### config.mk
export PLATFORM = ihp-sg13g2
export DESIGN_NAME = spi_sample_responder
export DESIGN_NICKNAME = d
export VERILOG_FILES = /design/src/rtl/spi_sample_responder.sv
export SDC_FILE = /design/constraint.sdc
export NUM_CORES = 1
export LEC_CHECK = 0
export ABC_CLOCK_PERIOD_IN_PS = 1400
export BUFFER_PORTS_ARGS = -buffer_cell sg13g2_buf_2
export CORE_MARGIN = 35
export CORE_UTILIZATION = 50
export CTS_BUF_LIST = sg13g2_buf_8 sg13g2_buf_16
export CTS_CLUSTER_SIZE = 4
export DETAILED_ROUTE_END_ITERATION = 16
export GPL_ROUTABILITY_DRIVEN = 0
export PLACE_DENSITY = 0.83
export SETUP_SLACK_MARGIN = 0.1
export SLEW_MARGIN = 20
export SYNTH_ARGS = -nofsm -noshare
export SYNTH_HDL_FRONTEND = slang
export SYNTH_SLANG_ARGS = --single-unit
### constraint.sdc
create_clock -name s00_axis_aclk -period 1.4 [get_ports s00_axis_aclk]
set_clock_uncertainty 0.1 [all_clocks]
set_input_delay 0.14 -clock s00_axis_aclk [delete_from_list [all_inputs] [get_ports s00_axis_aclk]]
set_output_delay 0.14 -clock s00_axis_aclk [all_outputs]
set_load 0.03 [all_outputs]
### src/rtl/spi_sample_responder.sv
// SPI slave that streams AXI-Stream samples out MSB first, one sample per chipselect frame.
// Define SPI_RESPONDER_REPEAT_LAST_EN to resend the last loaded sample on underrun (default: zeros).
module spi_sample_responder #(
    parameter int DATA_WIDTH  = 16,
    parameter int LEAD_ZEROS  = 0,
    parameter int SYNC_STAGES = 2
) (
    input  logic                  s00_axis_aclk,
    input  logic                  s00_axis_aresetn,
    input  logic [DATA_WIDTH-1:0] s00_axis_tdata,
    input  logic                  s00_axis_tvalid,
    output logic                  s00_axis_tready,
    input  logic                  spi_clock,
    input  logic                  spi_chipselect,
    output logic                  spi_data,
    output logic                  frame_done,
    output logic                  frame_abort,
    output logic [15:0]           underrun_count
);

    localparam int FRAME_BITS = LEAD_ZEROS + DATA_WIDTH;
    localparam int CNT_W      = $clog2(FRAME_BITS + 1);
    localparam logic [CNT_W-1:0] LAST_BIT = CNT_W'(FRAME_BITS - 1);

    typedef enum logic [1:0] {IDLE, LOAD, SHIFT, HOLD} state_t;

    state_t                  state;
    logic [SYNC_STAGES-1:0]  sclk_sync, cs_sync;
    logic                    sclk_q, cs_q;
    logic                    sclk_rise, sclk_fall, cs_rise, cs_fall;
    logic                    seen_rise;
    logic [FRAME_BITS-1:0]   shreg, frame_word;
    logic [CNT_W-1:0]        bit_cnt;
    logic [DATA_WIDTH-1:0]   fifo_mem [2];
    logic                    wr_ptr, rd_ptr;
    logic [1:0]              fifo_count, count_next;
    logic                    push, pop;
    logic [DATA_WIDTH-1:0]   load_sample, underrun_word;

    // Synchronizers reset low so a frame already in progress at reset release
    // is never seen as starting: a chipselect rise must come before a fall.
    // NOTE: every register written in always_ff uses <=, so all flops sample the same pre-edge values.
    always_ff @(posedge s00_axis_aclk or negedge s00_axis_aresetn) begin
        if (!s00_axis_aresetn) begin
            sclk_sync <= '0;
            cs_sync   <= '0;
            sclk_q    <= 1'b0;
            cs_q      <= 1'b0;
        end else begin
            sclk_sync <= {sclk_sync[SYNC_STAGES-2:0], spi_clock};
            cs_sync   <= {cs_sync[SYNC_STAGES-2:0], spi_chipselect};
            sclk_q    <= sclk_sync[SYNC_STAGES-1];
            cs_q      <= cs_sync[SYNC_STAGES-1];
        end
    end

    assign sclk_rise = sclk_sync[SYNC_STAGES-1] & ~sclk_q;
    assign sclk_fall = ~sclk_sync[SYNC_STAGES-1] & sclk_q;
    assign cs_rise   = cs_sync[SYNC_STAGES-1] & ~cs_q;
    assign cs_fall   = ~cs_sync[SYNC_STAGES-1] & cs_q;

    assign push       = s00_axis_tvalid & s00_axis_tready;
    assign pop        = (state == LOAD) && (fifo_count != 2'd0);
    assign count_next = fifo_count + {1'b0, push} - {1'b0, pop};

    // NOTE: FIFO storage has no reset; the pointers and count alone define what is valid.
    always_ff @(posedge s00_axis_aclk) begin
        if (push) fifo_mem[wr_ptr] <= s00_axis_tdata;
    end

    always_ff @(posedge s00_axis_aclk or negedge s00_axis_aresetn) begin
        if (!s00_axis_aresetn) begin
            wr_ptr          <= 1'b0;
            rd_ptr          <= 1'b0;
            fifo_count      <= 2'd0;
            s00_axis_tready <= 1'b0;
        end else begin
            if (push) wr_ptr <= ~wr_ptr;
            if (pop)  rd_ptr <= ~rd_ptr;
            fifo_count      <= count_next;
            s00_axis_tready <= (count_next != 2'd2);
        end
    end

`ifdef SPI_RESPONDER_REPEAT_LAST_EN
    logic [DATA_WIDTH-1:0] last_sample;

    always_ff @(posedge s00_axis_aclk or negedge s00_axis_aresetn) begin
        if (!s00_axis_aresetn) last_sample <= '0;
        else if (pop)          last_sample <= fifo_mem[rd_ptr];
    end

    assign underrun_word = last_sample;
`else
    assign underrun_word = '0;
`endif

    // NOTE: defaults first so every path assigns and no latch is inferred.
    always_comb begin
        load_sample = underrun_word;
        if (fifo_count != 2'd0) load_sample = fifo_mem[rd_ptr];
        frame_word = FRAME_BITS'(load_sample);
    end

    always_ff @(posedge s00_axis_aclk or negedge s00_axis_aresetn) begin
        if (!s00_axis_aresetn) begin
            state          <= IDLE;
            shreg          <= '0;
            bit_cnt        <= '0;
            seen_rise      <= 1'b0;
            spi_data       <= 1'b0;
            frame_done     <= 1'b0;
            frame_abort    <= 1'b0;
            underrun_count <= '0;
        end else begin
            frame_done  <= 1'b0;
            frame_abort <= 1'b0;
            if (state != IDLE && sclk_rise) seen_rise <= 1'b1;

            case (state)
                IDLE: begin
                    spi_data <= 1'b0;
                    if (cs_fall) begin
                        state     <= LOAD;
                        seen_rise <= 1'b0;
                    end
                end
                LOAD: begin
                    if (fifo_count == 2'd0 && underrun_count != 16'hFFFF)
                        underrun_count <= underrun_count + 16'd1;
                    if (cs_rise) begin
                        state       <= IDLE;
                        spi_data    <= 1'b0;
                        frame_abort <= 1'b1;
                    end else begin
                        spi_data <= frame_word[FRAME_BITS-1];
                        shreg    <= frame_word << 1;
                        bit_cnt  <= CNT_W'(1);
                        state    <= (FRAME_BITS == 1) ? HOLD : SHIFT;
                    end
                end
                SHIFT: begin
                    if (cs_rise) begin
                        state       <= IDLE;
                        spi_data    <= 1'b0;
                        frame_abort <= 1'b1;
                    end else if (sclk_fall && seen_rise) begin
                        spi_data <= shreg[FRAME_BITS-1];
                        shreg    <= shreg << 1;
                        bit_cnt  <= bit_cnt + CNT_W'(1);
                        if (bit_cnt == LAST_BIT) state <= HOLD;
                    end
                end
                HOLD: begin
                    if (cs_rise) begin
                        state      <= IDLE;
                        spi_data   <= 1'b0;
                        frame_done <= 1'b1;
                    end else if (sclk_fall && seen_rise) begin
                        spi_data <= 1'b0;
                    end
                end
                default: state <= IDLE;
            endcase
        end
    end

endmodule

==> out/results.md, run 1 <==
| Metric | Reported |
|:---|:---|
| Max-fanout violation count | 1 |
| Global routing's busiest layer | Metal2 |
| Remaining antenna violation count | 0 |
| Number of buffers created by CTS | 17 |
| Final cycle utilization of the critical path | 0.8929 |
| Final hold slack | 0.04300 ns |
| PwrDens | 1031 nW/um^2 |
| Die ar. | 35290 um^2 |
| Part of the total power dissipated in combinational logic | 0.194 |
| Kind of path behind the tightest hold check | input port to flip-flop |
| Critical setup path kind | flip-flop to flip-flop |
| Metal3 Use GR | 0.07078 |
| Count of buffers from port buffering | 40 |
| Leakage power | 352.1 nW |
| Placeable Area | 13340 um^2 |
| Vertical die dimension | 187.9 um |
| Max-slew violation total from the final report | 0 |
| Most area-consuming cells after synthesis | dfrbpq_1, mux2_1, o21ai_1, a22oi_1, inv_1 |
| I/O pins | 41 |
| Critical Path AT | 1.32 ns |
| RSZ-0062 raised after global routing | true |
| Category of the worst setup path capture point | flip-flop |
| Leading cell type by number of instances after synthesis | dfrbpq_1 |
| Antenna violations before repair | 0 |
| Ratio of cells with drive above 1 in the final layout | 0.1576 |
| Maximum level of the CTS H-tree | 4 |
| Total DRC errors in the routed layout | 0 |
| Internal power | 7.151 mW |
| Worst Path Required | 1.47 ns |
| Buffers from clock root to sink, at most | 2 |
| Hold path cells | 3 |
| Start of the worst register-to-register path | fifo_count[0] |
| Nets | 488 |
| Total wire length | 12.16 mm |
| Number of endpoints failing setup at the final stage | 0 |
| Routed vias | 2847 |
| Initial DRC count | 148 |
| Global router's overall resource usage | 0.04733 |
| Setup TNS Final | 0 ns |
| Net switching power | 1.960 mW |
| Routed length per placed instance | 25.55 um |
| Depth of the worst register-to-register path | 5 |
| Root buffer cell | buf_8 |
| Hold path endpoint | wr_ptr |
| Fraction of Metal4 tracks used by global routing | 0 |
| Share of power burned in the clock network | 0.275 |
| Leftover overflow at the end of global routing | 0 |
| Wire length of the first global-routing pass | 19.32 mm |
| Result of the run | complete, but fails checks |
| Yosys reg bits | 85 |
| Slew headroom | 0.8891 |
| Register-to-register setup slack | 0.15 ns |
| Count of different cell masters after synthesis | 33 |
| Cells after synthesis | 333 |
| Average cell area after synthesis | 20.86 um^2 |
| Violated checks | fanout limit |
| Overall die width | 187.9 um |
| Share of the yosys chip area belonging to registers | 0.5996 |
| TritonCTS clock tree | done |
| Estimated wirelength of the detail-placed design | 8.922 mm |
| Sw frac | 0.2151 |
| Number of rows created at floorplan | 30 |
| Number of global-route vias before repair | 2957 |
| Crit start category | flip-flop |
| Primary flip-flop cell chosen by synthesis mapping | dfrbpq_1 |
| Clock transition at the registers of the reported paths | 0.03 ns |
| Total inserted antenna cells | 0 |
| Minimum clock period | 1.250 ns |
| Router iterations before antenna repair | 4 |
| Netlist area before placement | 6946 um^2 |
| Biggest area consumer among synthesized cells | dfrbpq_1 |
| Share of power burned in registers | 0.531 |
| Worst IR Drop VDD | 13040 uV |
| Synth Warn # | 1 |
| Measured slew at the worst slew-check pin | 0.2782 ns |
| Maximum fanout along the worst path | 7 |
| Initial cell density of the core | 0.5208 |
| Max-cap check violation count | 0 |
| Number of hold violations in the final report | 0 |
| Metal2 global-route usage | 0.1242 |
| Most instantiated cells after synthesis | dfrbpq_1, mux2_1, o21ai_1, inv_1, nor2_1 |
| Clock sinks | 85 |
| Share of Yosys cell area claimed by the top area cell type | 0.5996 |
| Maximum clock frequency | 0.7999 GHz |
| Tap cells | 0 |
| Vias per std cell | 5.981 |
| Startpoint of the tightest hold check path | s00_axis_tvalid |
| Layout overhead on the synthesized area | 27.25% |
| Clock latency on the worst-skew pair | 0.30 ns |
| Largest net degree at the start of global routing | 17 |
| Reg-to-reg endpoint | underrun_count[7] |
==> how the worst max path moves through the flow <==
stage,from,to,slack [ns]
after floorplan,underrun_count[3],underrun_count[14],0.15
after global placement,fifo_count[0],underrun_count[13],0.18
after detailed placement,fifo_count[0],underrun_count[14],0.14
after CTS,state[1],shreg[15],0.11
after global routing,underrun_count[4],underrun_count[8],0.05
final,fifo_count[0],underrun_count[7],0.15
==> layout make-up <==
cell class / count / area, um^2
clock buffers: 17 / 749.3
clock inverters: 11 / 59.88
fillers: 586 / 4498
inverters: 24 / 130.6
multi-input cells: 210 / 2526
flip-flops and latches: 85 / 4164
tie cells: 32 / 232.2
repair buffers: 97 / 976.1
==> kinds of logic (layout without fill, tap and decap cells) <==
kind of cell / count (synthesis) / count (layout) / synth area share
AND/OR/NAND/NOR: 87 / 87 / 0.1191
AO/OA/AOI/OAI: 63 / 63 / 0.08901
XOR/XNOR: 6 / 6 / 0.01254
other: 1 / 32 / 0.001045
multiplexers: 54 / 54 / 0.1413
buffers and inverters: 37 / 149 / 0.03736
flip-flops: 85 / 85 / 0.5996
==> metrics by stage <==
step	setup WS, ns	power (mW)	area (um^2)	utilization	std cells
finish	0.1499	9.111	8838	0.6627	476
global route	0.05079	9.498	8838	0.6627	476
CTS	0.1133	9.143	8760	0.6569	468
detailed placement	0.1427	6.578	7640	0.5729	421
global placement	0.1810	6.481	7640	0.5729	421
floorplan	0.1520	6.098	7171	-	364
==> sequential cells by signal (all words and copies together), names as in the netlist <==
register         flops
wr_ptr               1
sclk_sync            2
state                2
spi_data             1
rd_ptr               1
sclk_q               1
seen_rise            1
cs_q                 1
fifo_count           2
cs_sync              2
frame_done           1
fifo_mem            32
frame_abort          1
shreg               15
s00_axis_tready      1
underrun_count      16
bit_cnt              5
==> critical path, cell delays in order, from the launching register on <==
cell and delay [ns]:
dfrbpq_1 0.22, or2_1 0.17, or4_1 0.22, buf_4 0.10
nor3_1 0.16, xor2_1 0.15
==> layer usage <==
metal | vias to the layer above | routed length (um)
Metal1 | 1487 | -
Metal2 | 1289 | 6733
Metal3 | 71 | 5103
Metal4 | 0 | 325
Metal5 | - | 0
==> layout by cell type, fill, tap and decap left out, drive strengths merged, types with 4 or more instances in the layout <==
master,n
buf,95
and2,10
tiehi,32
nand2b,6
dlygate4sd3,19
nor2,17
a22oi,15
nand3,6
nand4,4
o21ai,30
nor3,9
inv,35
a21oi,14
nor2b,5
dfrbpq,85
nand2,15
nor4,8
mux2,54
==> power groups by stage <==
| stage | clock network, mW | logic [mW] | registers, mW |
|---|---|---|---|
| floorplan | 0 | 1.31 | 4.79 |
| global placement | 0 | 1.66 | 4.82 |
| detailed placement | 0 | 1.71 | 4.86 |
| CTS | 2.54 | 1.76 | 4.84 |
| global route | 2.65 | 1.94 | 4.91 |
| finish | 2.50 | 1.77 | 4.84 |
==> what timing repair did <==
action	in CTS	in global routing
setup buffers	0	8
hold buffers	19	0
resized for setup	0	2
hold endpoints to repair	37	0
setup endpoints to repair	0	18
Note: power is estimated with default switching activity, not from simulation.
==> run 2, diff against run 1 <==
--- a/config.mk
+++ b/config.mk
@@ -7,13 +7,16 @@
 export LEC_CHECK = 0
 export ABC_CLOCK_PERIOD_IN_PS = 1400
 export BUFFER_PORTS_ARGS = -buffer_cell sg13g2_buf_2
+export CELL_PAD_IN_SITES_DETAIL_PLACEMENT = 0
+export CELL_PAD_IN_SITES_GLOBAL_PLACEMENT = 1
 export CORE_MARGIN = 35
-export CORE_UTILIZATION = 50
+export CORE_UTILIZATION = 48
 export CTS_BUF_LIST = sg13g2_buf_8 sg13g2_buf_16
 export CTS_CLUSTER_SIZE = 4
 export DETAILED_ROUTE_END_ITERATION = 16
 export GPL_ROUTABILITY_DRIVEN = 0
-export PLACE_DENSITY = 0.83
+export HOLD_SLACK_MARGIN = 0.02
+export PLACE_DENSITY = 0.92
 export SETUP_SLACK_MARGIN = 0.1
 export SLEW_MARGIN = 20
 export SYNTH_ARGS = -nofsm -noshare
==> out/results.md, run 2 (synthesis gave the netlist of run 1 again) <==
| Metric | Reported | Delta |
|:---|:---|:---|
| Number of buffers created by CTS | 17 | unchanged |
| Ratio of cells with drive above 1 in the final layout | 0.1781 | +0.02049 |
| Minimum clock period | 1.282 ns | +0.03201 ns |
| Kind of cell adding the most delay to the critical path | simple AND/OR/NAND/NOR gates |  |
| Most common cell after layout, fill and taps aside | dfrbpq_1 |  |
| Overall die width | 190.3 um | +1.3% |
| Max-fanout violation count | 1 | unchanged |
| I/O pins | 41 | unchanged |
| Wire length of the first global-routing pass | 18.62 mm | -3.6% |
| Setup TNS Final | 0 ns | unchanged |
| PwrDens | 1026 nW/um^2 | -0.45% |
| Measured slew at the worst slew-check pin | 0.2264 ns | -0.05177 ns |
| Cells along the critical path | nand3_1 > or4_1 > buf_1 > nor4_1 > xor2_1 |  |
| Router iterations before antenna repair | 4 | unchanged |
| Final instance count without filler cells | 483 | +1.5% |
| Initial DRC count | 147 | -0.68% |
| Antenna violations before repair | 0 | unchanged |
| Largest regs | fifo_mem: 32 flops, underrun_count: 16 flops, shreg: 15 flops |  |
| Critical setup path kind | flip-flop to flip-flop |  |
| Largest stage delay on the critical path | 0.31 ns | +0.09 ns |
| Routed length per placed instance | 24.80 um | -2.9% |
| Register name with the most flops | fifo_mem |  |
| Estimated wirelength of the detail-placed design | 8.747 mm | -2.0% |
| Total inserted antenna cells | 0 | unchanged |
| Global router's overall resource usage | 0.04446 | -0.002872 |
| Maximum level of the CTS H-tree | 4 | unchanged |
| Number of endpoints failing setup at the final stage | 0 | unchanged |
| Final cycle utilization of the critical path | 0.9158 | +0.02286 |
| Nets | 495 | +1.4% |
| Total buffers and inverters traversed by the critical path | 1 | unchanged |
| Category of the worst setup path capture point | flip-flop |  |
| Leftover overflow at the end of global routing | 0 | unchanged |
| Post-Route Utilization | 0.6361 | -0.02659 |
| Layout overhead on the synthesized area | 28.79% |  |
| Remaining antenna violation count | 0 | unchanged |
| Critical Path AT | 1.35 ns | +0.03 ns |
| Total wire length | 11.98 mm | -1.5% |
| Largest net degree at the start of global routing | 17 | unchanged |
| Clock latency on the worst-skew pair | 0.29 ns | about the same |
| Total non-filler cell area in the finished layout | 8945 um^2 | +1.2% |
| Worst Path Required | 1.47 ns | about the same |
| Worst IR Drop VDD | 60630 uV | +370% |
| Crit start category | flip-flop |  |
| Clock transition at the registers of the reported paths | 0.03 ns | about the same |
| Placeable Area | 14060 um^2 | +5.4% |
| Total DRC errors in the routed layout | 0 | unchanged |
| Violated checks | fanout limit |  |
| Largest register FFs | 32 | unchanged |
| TritonCTS clock tree | done |  |
| RSZ-0062 raised after global routing | true |  |
| Maximum fanout along the worst path | 6 | -1 |
| Vertical die dimension | 190.3 um | +1.3% |
| Vias per std cell | 5.764 | -3.6% |
| Max-slew violation total from the final report | 0 | unchanged |
| Wire length on Metal2 | 6.592 mm | -2.1% |
| Tap cells | 0 | unchanged |
| Leakage power | 390.1 nW | +11% |
| Die ar. | 36210 um^2 | +2.6% |
| Placed instance area | 7657 um^2 | +0.21% |
| Number of rows created at floorplan | 31 | +3.3% |
| Number of global-route vias before repair | 2861 | -3.2% |
| Result of the run | complete, but fails checks |  |
| Cell count after placement | 419 | -0.48% |
| Initial cell density of the core | 0.4939 | -0.02688 |
| Number of hold violations in the final report | 0 | unchanged |
| Worst path slowest cell | or4_1 |  |
| Buffers from clock root to sink, at most | 2 | unchanged |
| Metal3 layer wire length in the routed design | 5.254 mm | +3.0% |
| Slew headroom | 0.9097 | +0.02065 |
| Kind of path behind the tightest hold check | input port to flip-flop |  |
| Root buffer cell | buf_8 |  |
| Clock sinks | 85 | unchanged |
| Count of buffers from port buffering | 40 | unchanged |
| Routed vias | 2784 | -2.2% |
| Max-cap check violation count | 0 | unchanged |
| Most used cells in the layout excluding fill and tap cells | dfrbpq_1, mux2_1, buf_2, inv_1, tiehi |  |
| Maximum clock frequency | 0.7800 GHz | -2.5% |
| Detailed-routed wire length on Metal4 | 130 um | -60% |
| Fillers | 673 | +15% |
run 2: changes by cell type in the layout (fill, tap and decap cells not counted), sizes merged:
cell,before,now
buf,95,102
run 2: layer usage:
layer	global-route usage	part of all wire
Metal5	0	0
Metal4	0	0.011
Metal3	0.07337	0.44
Metal2	0.1079	0.55
run 2: worst paths after layout:
check | start | depth (start not counted) | slack (ns) | endpoint
min | s00_axis_tvalid | 3 | 0.05 | wr_ptr
max reg2reg | underrun_count[4] | 5 | 0.12 | underrun_count[13]
min in group asynchronous | s00_axis_aresetn | 2 | 0.33 | frame_done
max | underrun_count[4] | 5 | 0.12 | underrun_count[13]
max in group asynchronous | s00_axis_aresetn | 4 | 0.45 | underrun_count[13]
min reg2reg | cs_sync[0] | 0 | 0.09 | cs_sync[1]
run 2: layout make-up:
| type | count | area, um^2 | area share |
|---|---|---|---|
| tie | 32 | 232.2 | 0.02596 |
| clock inverter | 11 | 59.88 | 0.006694 |
| sequential | 85 | 4173 | 0.4665 |
| multi-input combinational | 210 | 2520 | 0.2817 |
| inverter | 24 | 130.6 | 0.01460 |
| timing repair buffer | 104 | 1080 | 0.1207 |
| clock buffer | 17 | 749.3 | 0.08377 |
run 2: where the power goes:
| part | switching [mW] | internal [mW] | total, mW |
|---|---|---|---|
| sequential | 0.370 | 4.47 | 4.84 |
| clock | 0.771 | 1.73 | 2.50 |
| combinational | 0.819 | 1.02 | 1.83 |
run 2: worst min-delay path: cells and delay by family:
kind / cells / cell delay (ns)
and+or+nand+nor: 1 / 0.10
xor gates and xnor gates: 1 / 0.09
buffers and inverters: 1 / 0.07
run 2: per-stage QoR:
step                      power [mW]  worst slack, ns  hold WS (ns)
final                          9.180           0.1179       0.04802
after global routing           9.551          0.05449       0.05011
after CTS                      9.153           0.1023       0.02842
after detailed placement       6.584           0.1122       0.08422
after global placement         6.490           0.1554       0.08438
after floorplan                6.098           0.1520       0.07223
run 2: what timing repair did:
action | 4_1_cts | 5_1_grt
setup endpoints to repair | 1 | 20
setup buffers | 0 | 17
hold buffers | 19 | 0
resized for setup | 0 | 7
pin swaps | 1 | 5
endpoints found under the hold margin | 38 | 0
==> run 3, diff against run 2 <==
--- a/config.mk
+++ b/config.mk
@@ -10,13 +10,13 @@
 export CELL_PAD_IN_SITES_DETAIL_PLACEMENT = 0
 export CELL_PAD_IN_SITES_GLOBAL_PLACEMENT = 1
 export CORE_MARGIN = 35
-export CORE_UTILIZATION = 48
-export CTS_BUF_LIST = sg13g2_buf_8 sg13g2_buf_16
+export CORE_UTILIZATION = 50
+export CTS_BUF_LIST = sg13g2_buf_8
 export CTS_CLUSTER_SIZE = 4
 export DETAILED_ROUTE_END_ITERATION = 16
 export GPL_ROUTABILITY_DRIVEN = 0
 export HOLD_SLACK_MARGIN = 0.02
-export PLACE_DENSITY = 0.92
+export PLACE_DENSITY = 0.95
 export SETUP_SLACK_MARGIN = 0.1
 export SLEW_MARGIN = 20
 export SYNTH_ARGS = -nofsm -noshare
==> out/results.md, run 3 (synthesis gave the netlist of run 1 again) <==
| Metric | Reported | Delta |
|:---|:---|:---|
| Result of the run | complete, but fails checks |  |
| Violated checks | fanout limit |  |
| Global router's overall resource usage | 0.04395 | -0.0005126 |
| Count of buffers from port buffering | 40 | unchanged |
| Internal power | 6.384 mW | -12% |
| Leakage power | 354.8 nW | -9.0% |
| Net switching power | 1.799 mW | -8.2% |
| Clock transition at the registers of the reported paths | 0.03 ns | about the same |
| Remaining antenna violation count | 0 | unchanged |
| Final cycle utilization of the critical path | 0.9038 | -0.01205 |
| Tap cells | 0 | unchanged |
| Maximum clock frequency | 0.7904 GHz | +1.3% |
| TritonCTS clock tree | done |  |
| Router iterations before antenna repair | 4 | unchanged |
| Max-cap check violation count | 0 | unchanged |
| Largest net degree at the start of global routing | 17 | unchanged |
| Total DRC errors in the routed layout | 0 | unchanged |
| Initial cell density of the core | 0.5208 | +0.02688 |
| Worst Path Required | 1.41 ns | -0.06 ns |
| Total inserted antenna cells | 0 | unchanged |
| Worst IR Drop VDD | 11110 uV | -82% |
| Maximum fanout along the worst path | 6 | unchanged |
| Detailed-routed wire length on Metal4 | 171 um | +32% |
| Share of power burned in registers | 0.592 | +0.064 |
| Register-to-register setup slack | 0.13 ns | +0.02 ns |
| Placed instance area | 7648 um^2 | -0.12% |
| Crit start category | flip-flop |  |
| Ratio of cells with drive above 1 in the final layout | 0.1771 | -0.0009705 |
| Maximum level of the CTS H-tree | 4 | unchanged |
| Routed vias | 2762 | -0.79% |
| Buffers from clock root to sink, at most | 2 | unchanged |
| Root buffer cell | buf_8 |  |
| Most common cell after layout, fill and taps aside | dfrbpq_1 |  |
| Total wire length | 11.81 mm | -1.4% |
| Estimated wirelength of the detail-placed design | 8.588 mm | -1.8% |
| Leftover overflow at the end of global routing | 0 | unchanged |
| Measured slew at the worst slew-check pin | 0.2753 ns | +0.04891 ns |
| Nets | 492 | -0.61% |
| Highest metal layer used by the detailed router | Metal4 |  |
| Cell count after placement | 420 | +0.24% |
| Final instance count without filler cells | 480 | -0.62% |
| Number of global-route vias before repair | 2868 | +0.24% |
| Clock latency on the worst-skew pair | 0.22 ns | -0.07 ns |
| RSZ-0062 raised after global routing | true |  |
| Setup slack after placement | 0.06741 ns | -0.04478 ns |
| Metal3 layer wire length in the routed design | 5.113 mm | -2.7% |
| Max-slew violation total from the final report | 0 | unchanged |
| Layout overhead on the synthesized area | 23.01% |  |
| Part of the total power dissipated in combinational logic | 0.223 | +0.023 |
| Setup slack after layout | 0.1347 ns | +0.01686 ns |
| Wire length on Metal2 | 6.527 mm | -0.99% |
| Register name with the most flops | fifo_mem |  |
| I/O pins | 41 | unchanged |
| Critical Path AT | 1.27 ns | -0.08 ns |
| Share of power burned in the clock network | 0.185 | -0.088 |
| Minimum clock period | 1.265 ns | -0.01686 ns |
| Routed length per placed instance | 24.61 um | -0.77% |
| Number of endpoints failing setup at the final stage | 0 | unchanged |
| Number of rows created at floorplan | 30 | -3.2% |
| Largest register FFs | 32 | unchanged |
| Die ar. | 35290 um^2 | -2.5% |
| Wire length of the first global-routing pass | 18.22 mm | -2.2% |
| Clock sinks | 85 | unchanged |
| PwrDens | 957.8 nW/um^2 | -6.7% |
| Category of the worst setup path capture point | flip-flop |  |
| Sw frac | 0.2198 | +0.006340 |
| Initial DRC count | 108 | -27% |
| Slew headroom | 0.8902 | -0.01951 |
| Overall die width | 187.9 um | -1.3% |
| Number of buffers created by CTS | 17 | unchanged |
| Kind of path behind the tightest hold check | input port to async pin |  |
| Max-fanout violation count | 1 | unchanged |
| Vertical die dimension | 187.9 um | -1.3% |
| Antenna violations before repair | 0 | unchanged |
| Number of hold violations in the final report | 0 | unchanged |
| Vias per std cell | 5.754 | -0.17% |
| Most used cells in the layout excluding fill and tap cells | dfrbpq_1, mux2_1, buf_2, inv_1, buf_1 |  |
| Largest regs | fifo_mem: 32 flops, underrun_count: 16 flops, shreg: 15 flops |  |
| Critical setup path kind | flip-flop to flip-flop |  |
| Placeable Area | 13340 um^2 | -5.2% |
| Setup TNS Final | 0 ns | unchanged |
| Total non-filler cell area in the finished layout | 8544 um^2 | -4.5% |
## run 3: worst paths after layout
| check | to | cells after the start | from |
|---|---|---|---|
| max in group asynchronous | shreg[12] | 3 | s00_axis_aresetn |
| max | underrun_count[11] | 5 | fifo_count[0] |
| min reg2reg | cs_sync[1] | 0 | cs_sync[0] |
| min | frame_done | 1 | s00_axis_aresetn |
| max reg2reg | underrun_count[11] | 5 | fifo_count[0] |
| min in group s00_axis_aclk | wr_ptr | 3 | s00_axis_tvalid |
## run 3: worst max-delay path, stage by stage, from the launching register on
cell and delay (ns):
dfrbpq_2 0.20, or2_2 0.17, or4_1 0.30, buf_1 0.11, nor3_2 0.09, mux2_1 0.18
## run 3: area by class of cell
type                            instances  area (um^2)
Fill cell                             643         4792
Clock inverter                         11        59.88
Multi-Input combinational cell        210         2538
Clock buffer                           17        401.0
Timing Repair Buffer                  101         1005
Inverter                               24        130.6
Sequential cell                        85         4177
Tie cell                               32        232.2
## run 3: timing repair
item	CTS	global route
pin swaps	2	5
endpoints found under the setup margin	2	20
hold endpoints to repair	34	0
resized for setup	0	11
setup buffers	2	12
hold buffers	18	0
## run 3: stage by stage
stage / total power, mW / hold WS (ns) / utilization
final: 8.184 / 0.05245 / 0.6407
after detailed placement: 6.584 / 0.08422 / 0.5735
after floorplan: 6.098 / 0.07223 / -
after CTS: 8.145 / 0.03423 / 0.6312
after global routing: 8.553 / 0.04022 / 0.6407
after global placement: 6.500 / 0.08546 / 0.5735
## run 3: power groups by stage
stage / registers, mW / clock network (mW) / logic (mW)
final: 4.84 / 1.52 / 1.82
after global routing: 4.92 / 1.64 / 1.99
after CTS: 4.84 / 1.54 / 1.76
after detailed placement: 4.86 / 0 / 1.72
after global placement: 4.83 / 0 / 1.67
after floorplan: 4.79 / 0 / 1.31
## run 3: routing by layer
layer   vias to the layer above  track usage
Metal4                        0            0
Metal2                     1223       0.1082
Metal3                       43      0.07136
Metal5                        -            0
Metal1                     1496            -
